<file path="src/rtl/period_meter.sv">
// Measures period and high phase of a slow, asynchronous divided clock in clock cycles,
// and flags lock (two equal consecutive periods) and loss of edges (timeout).
//
// state      | meaning
// -----------+--------------------------------------------------------------
// ST_IDLE    | measurement disabled; lock/timeout cleared, results held
// ST_ARM     | enabled, waiting for the first rising edge to start counting
// ST_MEASURE | counting between rising edges; each rise publishes a period
// ST_TIMEOUT | no rising edge within 2^CNT_W-1 cycles; next rise restarts
module period_meter #(
    parameter int CNT_W = 16
) (
    input  logic             clock,
    input  logic             reset,
    input  logic             enable,
    input  logic             div_in,
    output logic [CNT_W-1:0] period,
    output logic [CNT_W-1:0] high_time,
    output logic             valid,
    output logic             locked,
    output logic             timeout
);

    localparam logic [CNT_W-1:0] C_MAX = {CNT_W{1'b1}};
    localparam logic [CNT_W-1:0] C_ONE = {{(CNT_W-1){1'b0}}, 1'b1};

    typedef enum logic [1:0] {
        ST_IDLE,
        ST_ARM,
        ST_MEASURE,
        ST_TIMEOUT
    } state_t;

    state_t           r_state;
    logic             r_s1;
    logic             r_s2;
    logic             r_s3;
    logic [CNT_W-1:0] r_cnt;
    logic [CNT_W-1:0] r_high_cnt;
    logic [CNT_W-1:0] r_period;
    logic [CNT_W-1:0] r_high_time;
    logic             r_valid;
    logic             r_locked;
    logic             r_timeout;
    logic             r_have_prev;

    logic w_rise;
    logic w_fall;
    logic w_cnt_max;
    logic w_high_max;

    assign w_rise     = r_s2 & ~r_s3;
    assign w_fall     = ~r_s2 & r_s3;
    assign w_cnt_max  = (r_cnt == C_MAX);
    assign w_high_max = (r_high_cnt == C_MAX);

    always_ff @(posedge clock or negedge reset) begin
        if (!reset) begin
            r_s1 <= 1'b0;
            r_s2 <= 1'b0;
            r_s3 <= 1'b0;
        end else begin
            r_s1 <= div_in;
            r_s2 <= r_s1;
            r_s3 <= r_s2;
        end
    end

    always_ff @(posedge clock or negedge reset) begin
        if (!reset) begin
            r_state     <= ST_IDLE;
            r_cnt       <= '0;
            r_high_cnt  <= '0;
            r_period    <= '0;
            r_high_time <= '0;
            r_valid     <= 1'b0;
            r_locked    <= 1'b0;
            r_timeout   <= 1'b0;
            r_have_prev <= 1'b0;
        end else begin
            r_valid <= 1'b0;
            if (!enable) begin
                r_state     <= ST_IDLE;
                r_locked    <= 1'b0;
                r_timeout   <= 1'b0;
                r_have_prev <= 1'b0;
            end else begin
                case (r_state)
                    ST_IDLE: begin
                        r_state <= ST_ARM;
                    end
                    ST_ARM: begin
                        if (w_rise) begin
                            r_cnt       <= C_ONE;
                            r_high_cnt  <= C_ONE;
                            r_have_prev <= 1'b0;
                            r_state     <= ST_MEASURE;
                        end
                    end
                    ST_MEASURE: begin
                        if (w_rise) begin
                            // Lock compares against the period being replaced, so the
                            // first update after arming can never lock.
                            r_period    <= r_cnt;
                            r_locked    <= r_have_prev && (r_cnt == r_period);
                            r_have_prev <= 1'b1;
                            r_cnt       <= C_ONE;
                            r_high_cnt  <= C_ONE;
                            r_valid     <= 1'b1;
                        end else begin
                            if (w_cnt_max) begin
                                r_state   <= ST_TIMEOUT;
                                r_timeout <= 1'b1;
                                r_locked  <= 1'b0;
                            end else begin
                                r_cnt <= r_cnt + C_ONE;
                            end
                            if (r_s2 && !w_high_max) begin
                                r_high_cnt <= r_high_cnt + C_ONE;
                            end
                            if (w_fall) begin
                                r_high_time <= r_high_cnt;
                            end
                        end
                    end
                    ST_TIMEOUT: begin
                        if (w_rise) begin
                            r_timeout   <= 1'b0;
                            r_cnt       <= C_ONE;
                            r_high_cnt  <= C_ONE;
                            r_have_prev <= 1'b0;
                            r_state     <= ST_MEASURE;
                        end
                    end
                    default: begin
                        r_state <= ST_IDLE;
                    end
                endcase
            end
        end
    end

    assign period    = r_period;
    assign high_time = r_high_time;
    assign valid     = r_valid;
    assign locked    = r_locked;
    assign timeout   = r_timeout;

endmodule

</file>
<file path="config.mk">
export PLATFORM = asap7
export DESIGN_NAME = period_meter
export DESIGN_NICKNAME = d
export VERILOG_FILES = /design/src/rtl/period_meter.sv
export SDC_FILE = /design/constraint.sdc
export NUM_CORES = 1
export LEC_CHECK = 0
export ABC_AREA = 1
export CAP_MARGIN = 30
export CORE_MARGIN = 1
export CORE_UTILIZATION = 39
export CORNER = TC
export CTS_BUF_LIST = BUFx16f_ASAP7_75t_R
export DETAILED_ROUTE_END_ITERATION = 8
export DONT_BUFFER_PORTS = 1
export PLACE_DENSITY_LB_ADDON = 0.25
export SLEW_MARGIN = 20
export SYNTH_ARGS = -nofsm -noshare
export SYNTH_HDL_FRONTEND = slang
export SYNTH_SLANG_ARGS = --single-unit
</file>
<file path="constraint.sdc">
# times in ps, capacitances in fF
create_clock -name clock -period 660 [get_ports clock]
set_input_delay 66 -clock clock [delete_from_list [all_inputs] [get_ports clock]]
set_output_delay 66 -clock clock [all_outputs]
set_load 1 [all_outputs]
</file>
# Word-level counts from Yosys, hierarchy flattened
# Cells that the tools add are included.
[word_totals]
ff_bits = 73
inputBits = 4
out_inout_bits = 35
elab_cells = 78
[op_classes]
addsub = 2
n_eq_ne = 18
muxes = 27
n_bitwise = 5
n_reduce_logical = 14
[ops]
columns = ["op", "count"]
rows = [
  ["$mux 16", 5],
  ["$pmux 16 s2", 2],
  ["$add 16x1->16 const B", 2],
  ["$eq 16x16->1 const B", 2],
  ["$ne 3x3->1 const B", 6],
  ["$eq 16x16->1", 1],
  ["$reduce_and 4->1", 4],
  ["$mux 1", 13],
  ["$reduce_and 3->1", 3],
  ["$mux 2", 4],
  ["$ne 3x1->1 const B", 2],
  ["$ne 3x2->1 const B", 2],
  ["$pmux 2 s3", 1],
  ["$eq 2x2->1 const B", 2],
  ["$ne 2x1->1 const B", 2],
  ["$pmux 1 s2", 2],
  ["$not 1->1", 3],
  ["$and 1x1->1", 2],
  ["$eq 2x1->1 const B", 1],
  ["$logic_and 1x1->1", 2],
  ["$logic_not 2->1", 1],
  ["$reduce_and 2->1", 1],
  ["$reduce_bool 2->1", 1],
  ["$reduce_or 2->1", 1],
  ["$logic_not 1->1", 1],
]

# Logic depth before layout (Yosys ltp)
# Gate-level depths: netlist of run 1.
[logic_depth]
word_depth = 6
depth_mapped = 10
mapped_depth_nobuf = 8

# Least setup slack after synthesis of run 1
# OpenSTA, ideal clock, no wires.
[synth_path]
kind = "register -> register"
from = "register r_cnt[0]"
to = "register r_cnt[15]"
setup_time_ps = 27.0
arrival_ps = 271.1
slack_ps = 361.9
path_stages_with_launch = 10
path_buffers = 1
period_less_slack_ps = 298.1
cell_sequence = "DFFASRHQNx1 > NOR2x2 > NAND2x2 > NOR2x2 > NAND2x2 > NAND2x2 > NAND2x2 > BUFx6f > NAND2x1 > AOI21x1"
[synth_via]
elab_chain_cells = 4
[synth_rtl]
columns = ["element", "line", "rtl"]
rows = [
  ["start: declaration", "38", "logic [CNT_W-1:0] r_cnt;"],
  ["start signal: assignment", "116", "r_cnt <= r_cnt + C_ONE;"],
  ["$add 16x1->16", "116", ""],
  ["$mux 16", "111", "if (w_cnt_max) begin"],
  ["$mux 16", "101", "if (w_rise) begin"],
  ["$pmux 16 s2", "88", "case (r_state)"],
]
# Parallel ways exist; a longest one is shown, timed or not. The select of a mux whose other input is x is not followed.
# A chain may end at the register's enable or synchronous reset.

# Worst setup path in the final report of run 1
[layout_path]
from = "register r_s2"
to = "register r_high_cnt[9]"
[layout_via]
elab_chain_cells = 3
[layout_rtl]
columns = ["element", "line", "rtl"]
rows = [
  ["start: declaration", "36", "logic r_s2;"],
  ["start signal: assignment", "64", "r_s2 <= r_s1;"],
  ["$and 1x1->1 / $logic_and 1x1->1 (equally long branches)", "52, 118", ""],
  ["$ne 3x3->1 (no line), or another cell as far along", "-", ""],
  ["$reduce_and 4->1 (no line) / $pmux 16 s2 (equally long branches)", "-", ""],
  ["end signal: assignment", "119", "r_high_cnt <= r_high_cnt + C_ONE;"],
  ["end: declaration", "39", "logic [CNT_W-1:0] r_high_cnt;"],
]
# Parallel ways exist; a longest one is shown, timed or not.

==> key figures, run 1 <==
STA
  – Clk_skew: 4.18 ps
  – Worst setup margin: 278 ps
  – Max-Slew Margin vs Limit: roughly 53%
  – Final hold violations: 0
  – Fin crit period: 382 ps
  – Period utilisation layout: 57.9%
  – RSZ-0062 raised after global routing: no
  – Final setup fails: 0
  – Slew Viols, Final: 0
  – Slew of the pin with the lowest slew margin: 152 ps
  – Maximum clock frequency: 2620 MHz
  – Post-Route Setup TNS: 0 ps

Detailed routing
  – Post-DRT Antenna Nets: 0
  – Residual DRC count: 0
  – Via count: between 3000 and 4000
  – Drt pass-1 iters: 3
  – DRC violation total after the first TritonRoute iteration: 66
  – Final wirelength: approximately 1.1 mm
  – Wire per inst: about 1.7 um
  – Via-to-Cell Ratio: 6.15

Floorplanning
  – Ports: 39
  – Initial core utilization: 39.6%
  – Cell row count: between 40 and 50
  – Core Region: 162 um^2
  – DIE AREA: 220 um^2
  – Chip height: 14.8 um
  – Die width: around 15 um

Placed design
  – DP Worst Slack: 275 ps
  – Gp weighted congestion: 0.525
  – DP HPWL: between 800 and 900 um
  – Port Buffers: 0

Power
  – Pwr dens: between 7000 and 8000 mW/mm^2
  – Maximum vdd drop: ~1700 uV
  – Leakage: 47.7 nW

CTS
  – CTS root buf: BUFx16f
  – CTS buffer count: 9
  – CTS HTree Levels: 3
  – TritonCTS clock tree: built
  – CTS Sinks: 73
  – Worst-path clk slew: 11 ps
  – Clk buf depth: 2
  – Clock Latency Late Sink: 48 ps
  – Post-CTS Setup Inserts: 0

Status
  – Outcome: finished, final reports clean

Logic synthesis
  – Syn_area_per_cell: between 0.1 and 0.15 um^2
  – Commonest register cell after synthesis: DFFASRHQNx1
  – Synth area leaders: DFFASRHQNx1 43%, NOR2x1 10%, NAND2x1 7.6%
  – YS warnings: 1
  – Yosys top cell by area: DFFASRHQNx1
  – Top-count cell post-synth: INVx1
  – Sequential area share after synthesis: 43.1%
  – Post-synth top cells: 75 x INVx1, 74 x NOR2x1, 73 x DFFASRHQNx1, 56 x NAND2x1, 45 x AO21x1
  – Post-Synthesis Cells: ~480
  – Post-synth cell types: 29
  – Synth Register Bits: 73
  – Area share of the largest cell type after synthesis: 43.1%
  – Post-Syn Area: 64.3 um^2
  – Ys async rst share: 100%

Critical path
  – Slowest CP cell: DFFASRHQNx1
  – Critical path fanouts, max: 12
  – Max incr delay on CP: 78 ps
  – Startpoint class of the critical path: flop
  – Largest delay share family, worst path: simple AND/OR/NAND/NOR gates
  – Crit path cell chain: INVx3 > NAND2x2 > AO21x1 > NOR2x1 > INVx3 > OAI21x1 > NAND2x1 > OAI21x1
  – Arrival time worst endpoint: slightly above 400 ps
  – Crit end category: flop
  – Bufs and invs on worst path: 2
  – Worst setup path class: reg2reg
  – Worst EP required: 684 ps

GRT
  – Gr ovfl total: 0
  – Vias in the first global route: 3643
  – Largest net degree at the start of global routing: between 50 and 60
  – GRT Overall Usage: 6.43%
  – Global-route wire length before repair: 1.83 mm

Finish
  – Syn-to-layout area delta: 13.4%
  – Nets: 555
  – Layout cell share with drive strength beyond 1: 13.3%
  – Ant. Diodes: 0

Hold path
  – HP Class: in2reg

Job
  – Max_cap viols: 0
-- placed cells by master (no fill, tap or decap) --
| cell type | count |
|---|---|
| AOI21x1 | 22 |
| BUFx16f | 10 |
| DFFASRHQNx1 | 73 |
| OR4x1 | 3 |
| INVx3 | 5 |
| BUFx6f | 2 |
| NOR3x1 | 4 |
| INVx1 | 76 |
| BUFx12 | 1 |
| AND2x2 | 10 |
| INVx2 | 3 |
| XNOR2x2 | 12 |
| NOR2x1 | 74 |
| NAND2x2 | 6 |
| OA21x2 | 12 |
| OR3x1 | 5 |
| NAND2x1 | 56 |
| XOR2x2 | 2 |
| AND3x1 | 12 |
| AND4x1 | 1 |
| INVx4 | 1 |
| OAI21x1 | 30 |
| BUFx2 | 2 |
| NOR2x2 | 6 |
| NAND3x1 | 5 |
| TIEHIx1 | 73 |
| BUFx3 | 2 |
| AOI22x1 | 2 |
| OAI22x1 | 1 |
| AO21x1 | 45 |
-- cell families after synthesis --
logic type	count (synthesis)	share of synthesized area, %
other cells	1	0.0681
simple gates	182	27.0
xor+xnor	14	3.49
flops	73	43.1
buf+inv	96	8.24
compound gates	112	18.2
-- path summary, 6_finish.rpt --
check	endpoint	cells past startpoint	slack (ps)	from
worst max-delay path	r_high_cnt[9]$_DFFE_PN0P_	8	278	r_s2$_DFF_PN0_
worst min-delay path	r_s1$_DFF_PN0_	0	5	div_in
worst max register to register	r_high_cnt[9]$_DFFE_PN0P_	8	278	r_s2$_DFF_PN0_
worst min register to register	r_s2$_DFF_PN0_	1	47	r_s1$_DFF_PN0_
max in group asynchronous	r_cnt[3]$_DFFE_PN0P_	2	562	reset
min in group asynchronous	period[8]$_DFFE_PN0P_	1	27	reset
-- metal layers --
layer	vias up	routed length [um]	track usage [%]
M1	1562	-	-
M2	2259	504	16.0
M3	140	520	11.6
M4	34	63	1.41
M5	0	40	2.62
M6	0	0	0
M7	-	0	0
-- per-stage QoR --
stage / area [um^2] / std cells / power, mW / hold slack, ps / util [%]
global placement: 68.5 / 628 / 0.361 / 47.0 / 42.2
floorplan: 67.4 / 550 / 0.349 / 44.8 / -
detailed placement: 68.8 / 630 / 0.363 / 46.6 / 42.4
finish: 72.9 / 650 / 0.519 / 4.64 / 44.9
global route: 72.9 / 650 / 0.539 / 1.22 / 44.9
CTS: 72.3 / 648 / 0.522 / 3.23 / 44.5
-- layout make-up --
type,instances,area [um^2]
Tap cell,94,2.74
Clock buffer,9,2.89
Tie cell,73,3.19
Clock inverter,7,0.467
Inverter,78,3.48
Sequential cell,73,27.7
Fill cell,841,89.6
Multi-Input combinational cell,308,31.2
Timing Repair Buffer,8,1.17
-- power breakdown --
part | internal [mW] | switching [mW]
Clock | 0.0967 | 0.0587
Sequential | 0.164 | 0.0412
Combinational | 0.0768 | 0.0820
Total | 0.337 | 0.182
-- sequential cells by signal, summed over array words and instances (netlist names) --
name / flops
high_time: 16
period: 16
r_cnt: 16
r_high_cnt: 16
r_state: 2
locked: 1
r_have_prev: 1
r_s1: 1
r_s2: 1
r_s3: 1
timeout: 1
valid: 1
-- what timing repair did --
item,in CTS,in global routing
endpoints found under the setup margin,0,0
hold buffers,2,0
gates resized for setup,0,0
hold endpoints to repair,55,0
-- worst reg2reg max path, stage by stage, from the launching register on --
cell and delay [ps]:
DFFASRHQNx1 78, INVx3 22, NAND2x2 17, AO21x1 30, NOR2x1 61, INVx3 40, OAI21x1 45, NAND2x1 44
OAI21x1 22
(Power assumes the default switching activity.)
==> run 2: changes to the inputs <==
- ABC_AREA: 1 -> 0
- clock period: 660 -> 400 ps (I/O delays scaled with it)
==> run 2 against run 1 <==
Via count fell by 2.2%. First-iteration DRC count rose by 86%. Area after synthesis fell by 6.7%. Worst hold slack got worse by 1.7 ps. Total power rose by 36%. Critical path type unchanged. Largest power group unchanged.
==> key figures, run 2 <==
Status
  – Outcome: finished, final reports clean

Finish
  – Filler cells: 793 (-5.7%)
  – Final non-filler cell total: 583 (-10%)
  – Syn-to-layout area delta: 14.3%
  – Nets: 492 (-11%)
  – Ant. Diodes: 0 (unchanged)
  – Layout cell share with drive strength beyond 1: 25.6% (+12 points)
  – Most frequent cells in the layout: 73 x DFFASRHQNx1, 73 x TIEHIx1, 63 x INVx1

Critical path
  – Slowest CP cell: OR4x2
  – Critical path fanouts, max: 16 (+4)
  – Max incr delay on CP: 75 ps (-3 ps)
  – Crit path cell chain: OR3x1 > OR4x1 > OR4x2 > NAND3x2 > BUFx3 > OAI22x1
  – Arrival time worst endpoint: 401 ps (-6 ps)
  – Crit end category: flop
  – Worst setup path class: reg2reg
  – Worst EP required: 440 ps (-244 ps)
  – Startpoint class of the critical path: flop

GRT
  – Gr ovfl total: 0 (unchanged)
  – Global-route wire length before repair: 1.80 mm (-1.6%)
  – GRT M3 Usage: 12.5% (+0.92 points)
  – Grt M4 use: 2.01% (+0.60 points)
  – Top Usage Layer GRT: M2
  – Vias in the first global route: 3622 (-0.58%)
  – M2 Resource Use GR: 16.2% (+0.11 points)
  – GRT Overall Usage: 6.72% (+0.29 points)
  – Largest net degree at the start of global routing: 74 (+32%)

Detailed routing
  – Wire per inst: 1.91 um (+9.8%)
  – DRC violation total after the first TritonRoute iteration: 123 (+86%)
  – Final wirelength: 1.11 mm (-1.5%)
  – Drt pass-1 iters: 3 (unchanged)
  – Residual DRC count: 0 (unchanged)
  – Via-to-Cell Ratio: 6.70 (+9.1%)
  – Post-DRT Antenna Nets: 0 (unchanged)
  – Via count: 3908 (-2.2%)

STA
  – Slew Viols, Final: 0 (unchanged)
  – Maximum clock frequency: 2770 MHz (+6.0%)
  – Fin crit period: 361 ps (-21.8 ps)
  – RSZ-0062 raised after global routing: no
  – Worst setup margin: 39.5 ps (-238 ps)
  – Slew of the pin with the lowest slew margin: 117 ps (-34.5 ps)
  – Clk_skew: 4.63 ps (+0.448 ps)
  – Post-Route Setup TNS: 0 ps (unchanged)
  – Final hold violations: 0 (unchanged)
  – Max-Slew Margin vs Limit: 63.4% (+11 points)
  – Period utilisation layout: 90.1% (+32 points)
  – Final setup fails: 0 (unchanged)

Job
  – Max_cap viols: 0 (unchanged)

Logic synthesis
  – Post-Synthesis Cells: 413 (-14%)
  – Commonest register cell after synthesis: DFFASRHQNx1
  – Area share of the largest cell type after synthesis: 46.2% (+3.1 points)
  – Syn_area_per_cell: 0.145 um^2 (+8.0%)
  – YS warnings: 1 (unchanged)
  – Synth area leaders: DFFASRHQNx1 46%, OA21x2 6.6%, NAND2x1 5.8%
  – Ys async rst share: 100% (unchanged)
  – Post-synth top cells: 73 x DFFASRHQNx1, 62 x INVx1, 40 x NAND2x1, 39 x OA21x2, 26 x OR3x1
  – Yosys top cell by area: DFFASRHQNx1
  – Sequential area share after synthesis: 46.2% (+3.1 points)
  – Top-count cell post-synth: DFFASRHQNx1
  – Post-synth cell types: 34 (+17%)
  – Post-Syn Area: 59.9 um^2 (-6.7%)
  – Synth Register Bits: 73 (unchanged)

Floorplanning
  – Initial core utilization: 39.9% (+0.33 points)
  – DIE AREA: 207 um^2 (-5.8%)
  – Chip height: 14.4 um (-3.0%)
  – Die width: 14.4 um (-3.0%)
  – Core Region: 150 um^2 (-7.5%)
  – Cell row count: 45 (-4.3%)
  – Ports: 39 (unchanged)

CTS
  – CTS buffer count: 9 (unchanged)
  – Clock Latency Late Sink: 49 ps (about the same)
  – CTS Hold Bufs: 4 (+2)
  – CTS Sinks: 73 (unchanged)
  – CTS root buf: BUFx16f
  – Worst-path clk slew: 11 ps (about the same)
  – Post-CTS Setup Inserts: 0 (unchanged)
  – Clk buf depth: 2 (unchanged)
  – CTS HTree Levels: 3 (unchanged)
  – TritonCTS clock tree: built

Power
  – Pwr dens: 10300 mW/mm^2 (+44%)
  – Tot Pwr: 0.704 mW (+36%)
  – Leakage: 47.5 nW (-0.45%)
  – Maximum vdd drop: 2610 uV (+57%)

Placed design
  – Placed Instances: 563 (-11%)
  – DP HPWL: 756 um (-7.4%)
  – Gp weighted congestion: 0.522 (-0.53%)
  – Port Buffers: 0 (unchanged)
  – DP Worst Slack: 41.6 ps (-234 ps)

Hold path
  – HP Class: in2async
==> run 2: changes by cell type in the layout (fill, tap and decap cells not counted), moves of 13 or more <==
cell and delta:
NOR2x1 -66, AOI21x1 -19, NAND2x1 -16, AO21x1 -33
BUFx3 +13, OR3x1 +21, OA21x2 +27, INVx1 -13
XOR2x2 +15, OAI21x1 -22
==> run 2: kinds of logic (layout without fill, tap and decap cells) <==
| kind of cell | after synthesis | count (layout) | share of synthesized area [%] |
|---|---|---|---|
| other | 1 | 73 | 0.0730 |
| buffers and inverters | 89 | 97 | 8.32 |
| DFF | 73 | 73 | 46.2 |
| and+or+nand+nor | 128 | 128 | 20.1 |
| AOI/OAI and AO/OA | 101 | 101 | 19.8 |
| xor gates and xnor gates | 21 | 21 | 5.62 |
==> run 2: final timing paths <==
check                                     startpoint                         end  slack, ps  cells past startpoint
max                        r_high_cnt[6]$_DFFE_PN0P_  r_high_cnt[12]$_DFFE_PN0P_         39                      6
min                                            reset              r_s1$_DFF_PN0_          3                      1
max reg2reg                r_high_cnt[6]$_DFFE_PN0P_  r_high_cnt[12]$_DFFE_PN0P_         39                      6
min reg2reg                           r_s1$_DFF_PN0_              r_s2$_DFF_PN0_         47                      1
max in group asynchronous                      reset       period[3]$_DFFE_PN0P_        357                      1
min in group clock                            div_in              r_s1$_DFF_PN0_         10                      2
==> run 2: power breakdown <==
group | switching (mW) | internal (mW)
registers | 0.0430 | 0.236
logic | 0.0821 | 0.0895
clock network | 0.0946 | 0.159
total | 0.220 | 0.485
==> run 2: cell type report <==
cell class | count | area [um^2] | area share (%)
Clock inverter | 7 | 0.452 | 0.660
Sequential cell | 73 | 27.7 | 40.4
Clock buffer | 9 | 2.89 | 4.22
Tie cell | 73 | 3.19 | 4.66
Inverter | 62 | 2.71 | 3.96
Tap cell | 90 | 2.62 | 3.83
Multi-Input combinational cell | 250 | 27.2 | 39.8
Timing Repair Buffer | 19 | 1.71 | 2.49
==> run 2: routing by layer <==
metal | part of all wire [%] | wire (um)
M7 | 0 | 0
M6 | 0 | 0
M5 | 3.2 | 35
M4 | 8.0 | 89
M3 | 48 | 529
M2 | 41 | 457
==> run 2: stage by stage <==
stage | hold WS, ps | cell area (um^2) | util (%)
6_report | 2.96 | 68.5 | 45.6
5_1_grt | 5.54 | 68.5 | 45.6
4_1_cts | 7.08 | 68.5 | 45.6
3_5_place_dp | 22.2 | 64.7 | 43.1
3_3_place_gp | 22.3 | 64.7 | 43.1
2_1_floorplan | 18.8 | 63.1 | -
==> run 2: critical path, delay by kind of cell (launching register included) <==
kind	cells	cell delay (ps)
AOI/OAI and AO/OA	1	12
buffers and inverters	1	38
DFF	1	74
and+or+nand+nor	4	226
==> run 3: changes to the inputs <==
- GPL_TIMING_DRIVEN: default -> 0
- REMOVE_ABC_BUFFERS: default -> 1
==> run 3 against run 2 <==
First-iteration DRC count grew 25%. Critical path depth is 1 lower. Critical path type unchanged. Combinational power decreased by 8%. Clock power about the same. Maximum frequency shrank 5.2%. Clock skew decreased by 0.34 ps. Clock-buffer cell count stayed put. Sequential cell count is the same. Cell area decreased by 0.17%. Critical endpoint is now r_high_cnt[2]$_DFFE_PN0P_. Worst setup slack got worse by 20 ps. Total power is 1.4% lower.
==> key figures, run 3 (same netlist as run 2, synthesis figures left out) <==
Critical path
  – Startpoint class of the critical path: flop
  – Arrival time worst endpoint: 405 ps (+5 ps)
  – Crit end category: flop
  – Worst setup path class: reg2reg
  – Critical path fanouts, max: 10 (-6)
  – R2R cell count: 5 (-1)
  – Worst EP required: 425 ps (-15 ps)

Placed design
  – DP HPWL: 714 um (-5.6%)
  – Gp weighted congestion: 0.531 (+1.6%)
  – Placed Instances: 550 (-2.3%)
  – DP Worst Slack: -34.8 ps (-76.5 ps)
  – Port Buffers: 0 (unchanged)
  – Placed Area: 63.7 um^2 (-1.6%)

CTS
  – CTS HTree Levels: 3 (unchanged)
  – CTS Sinks: 73 (unchanged)
  – Clock Latency Late Sink: 48 ps (about the same)
  – Clk buf depth: 2 (unchanged)
  – CTS buffer count: 9 (unchanged)
  – Worst-path clk slew: 12 ps (about the same)
  – CTS root buf: BUFx16f
  – TritonCTS clock tree: built

Status
  – Outcome: finished, final reports clean

Detailed routing
  – Drt pass-1 iters: 3 (unchanged)
  – Final wirelength: 1.11 mm (unchanged)
  – Wire per inst: 1.92 um (+0.87%)
  – Via-to-Cell Ratio: 6.87 (+2.5%)
  – DRC violation total after the first TritonRoute iteration: 154 (+25%)
  – Via count: 3970 (+1.6%)
  – Post-DRT Antenna Nets: 0 (unchanged)
  – Residual DRC count: 0 (unchanged)

STA
  – Max-Slew Margin vs Limit: 46.1% (-17 points)
  – Period utilisation layout: 95.1% (+5.0 points)
  – RSZ-0062 raised after global routing: no
  – Final setup fails: 0 (unchanged)
  – Clk_skew: 4.29 ps (-0.337 ps)
  – Post-Route Setup TNS: 0 ps (unchanged)
  – Fin crit period: 380 ps (+19.9 ps)
  – Slew Viols, Final: 0 (unchanged)
  – Worst setup margin: 19.6 ps (-19.9 ps)
  – Slew of the pin with the lowest slew margin: 172 ps (+55.3 ps)
  – Final hold violations: 0 (unchanged)
  – Maximum clock frequency: 2630 MHz (-5.2%)

Power
  – Leakage: 47.8 nW (+0.58%)
  – Pwr dens: 10200 mW/mm^2 (-1.2%)
  – Maximum vdd drop: 2380 uV (-8.9%)
  – Tot Pwr: 0.695 mW (-1.4%)

Floorplanning
  – Initial core utilization: 39.9% (unchanged)
  – Die width: 14.4 um (unchanged)
  – Cell row count: 45 (unchanged)
  – Core Region: 150 um^2 (unchanged)
  – DIE AREA: 207 um^2 (unchanged)
  – Chip height: 14.4 um (unchanged)
  – Ports: 39 (unchanged)

GRT
  – Largest net degree at the start of global routing: 74 (unchanged)
  – Gr ovfl total: 0 (unchanged)
  – Vias in the first global route: 3540 (-2.3%)
  – Global-route wire length before repair: 1.76 mm (-1.8%)
  – GRT Overall Usage: 6.58% (-0.15 points)

Finish
  – Syn-to-layout area delta: 14.1%
  – Most frequent cells in the layout: 73 x DFFASRHQNx1, 73 x TIEHIx1, 63 x INVx1
  – Final Cell Area: 68.4 um^2 (-0.17%)
  – Final non-filler cell total: 578 (-0.86%)
  – Nets: 487 (-1.0%)
  – Filler cells: 758 (-4.4%)
  – Layout cell share with drive strength beyond 1: 25.0% (-0.56 points)
  – Ant. Diodes: 0 (unchanged)

Job
  – Max_cap viols: 0 (unchanged)

Hold path
  – HP Class: in2async
[run 3: worst paths after layout]
path,endpoint,slack [ps],startpoint
hold reg to reg,r_s2$_DFF_PN0_,47,r_s1$_DFF_PN0_
hold / removal,high_time[8]$_DFFE_PN0P_,3,reset
min in group clock,r_s1$_DFF_PN0_,13,div_in
setup reg to reg,r_high_cnt[2]$_DFFE_PN0P_,20,r_high_cnt[1]$_DFFE_PN0P_
max in group asynchronous,period[4]$_DFFE_PN0P_,359,reset
setup / recovery,r_high_cnt[2]$_DFFE_PN0P_,20,r_high_cnt[1]$_DFFE_PN0P_
[run 3: metrics by stage]
step | utilization (%) | hold WS [ps]
2_1_floorplan | - | 18.8
3_3_place_gp | 42.2 | 20.4
3_5_place_dp | 42.4 | 20.8
4_1_cts | 45.1 | 5.38
5_1_grt | 45.5 | 5.26
6_report | 45.5 | 3.02
[run 3: timing repair]
| action | in CTS | in global routing |
|---|---|---|
| pin swaps | 3 | 2 |
| gates cloned | 0 | 1 |
| endpoints found under the hold margin | 76 | 0 |
| hold buffers | 4 | 0 |
| setup buffers | 2 | 5 |
| endpoints found under the setup margin | 28 | 14 |
[run 3: critical path, cell delays in order (launching register included)]
cell and delay [ps]:
DFFASRHQNx1 80, OR4x2 69, OR4x1 72, OR4x2 71, OA211x2 49, OAI22x1 15
[run 3: layer usage]
metal / vias to the layer above / GRT usage (%) / wire length, um
M1: 1458 / - / -
M2: 2302 / 15.4 / 464
M3: 176 / 12.7 / 530
M4: 34 / 1.80 / 81
M5: 0 / 2.35 / 35
M6: 0 / 0 / 0
M7: - / 0 / 0
[run 3: cell type report]
class                   instances  area [um^2]  area share [%]
clock buffers                   9         2.89            4.22
clock inverters                 7        0.394           0.576
tie cells                      73         3.19            4.67
repair buffers                 13         1.47            2.15
flip-flops and latches         73         27.7            40.5
multi-input cells             251         27.4            40.1
well taps                      90         2.62            3.84
inverters                      62         2.71            3.97
[run 3: where the power goes]
part | switching, mW | internal [mW] | leakage (nW)
combinational | 0.0736 | 0.0839 | 31.0
sequential | 0.0499 | 0.236 | 11.8
clock | 0.0930 | 0.158 | 4.94
total | 0.216 | 0.478 | 47.8
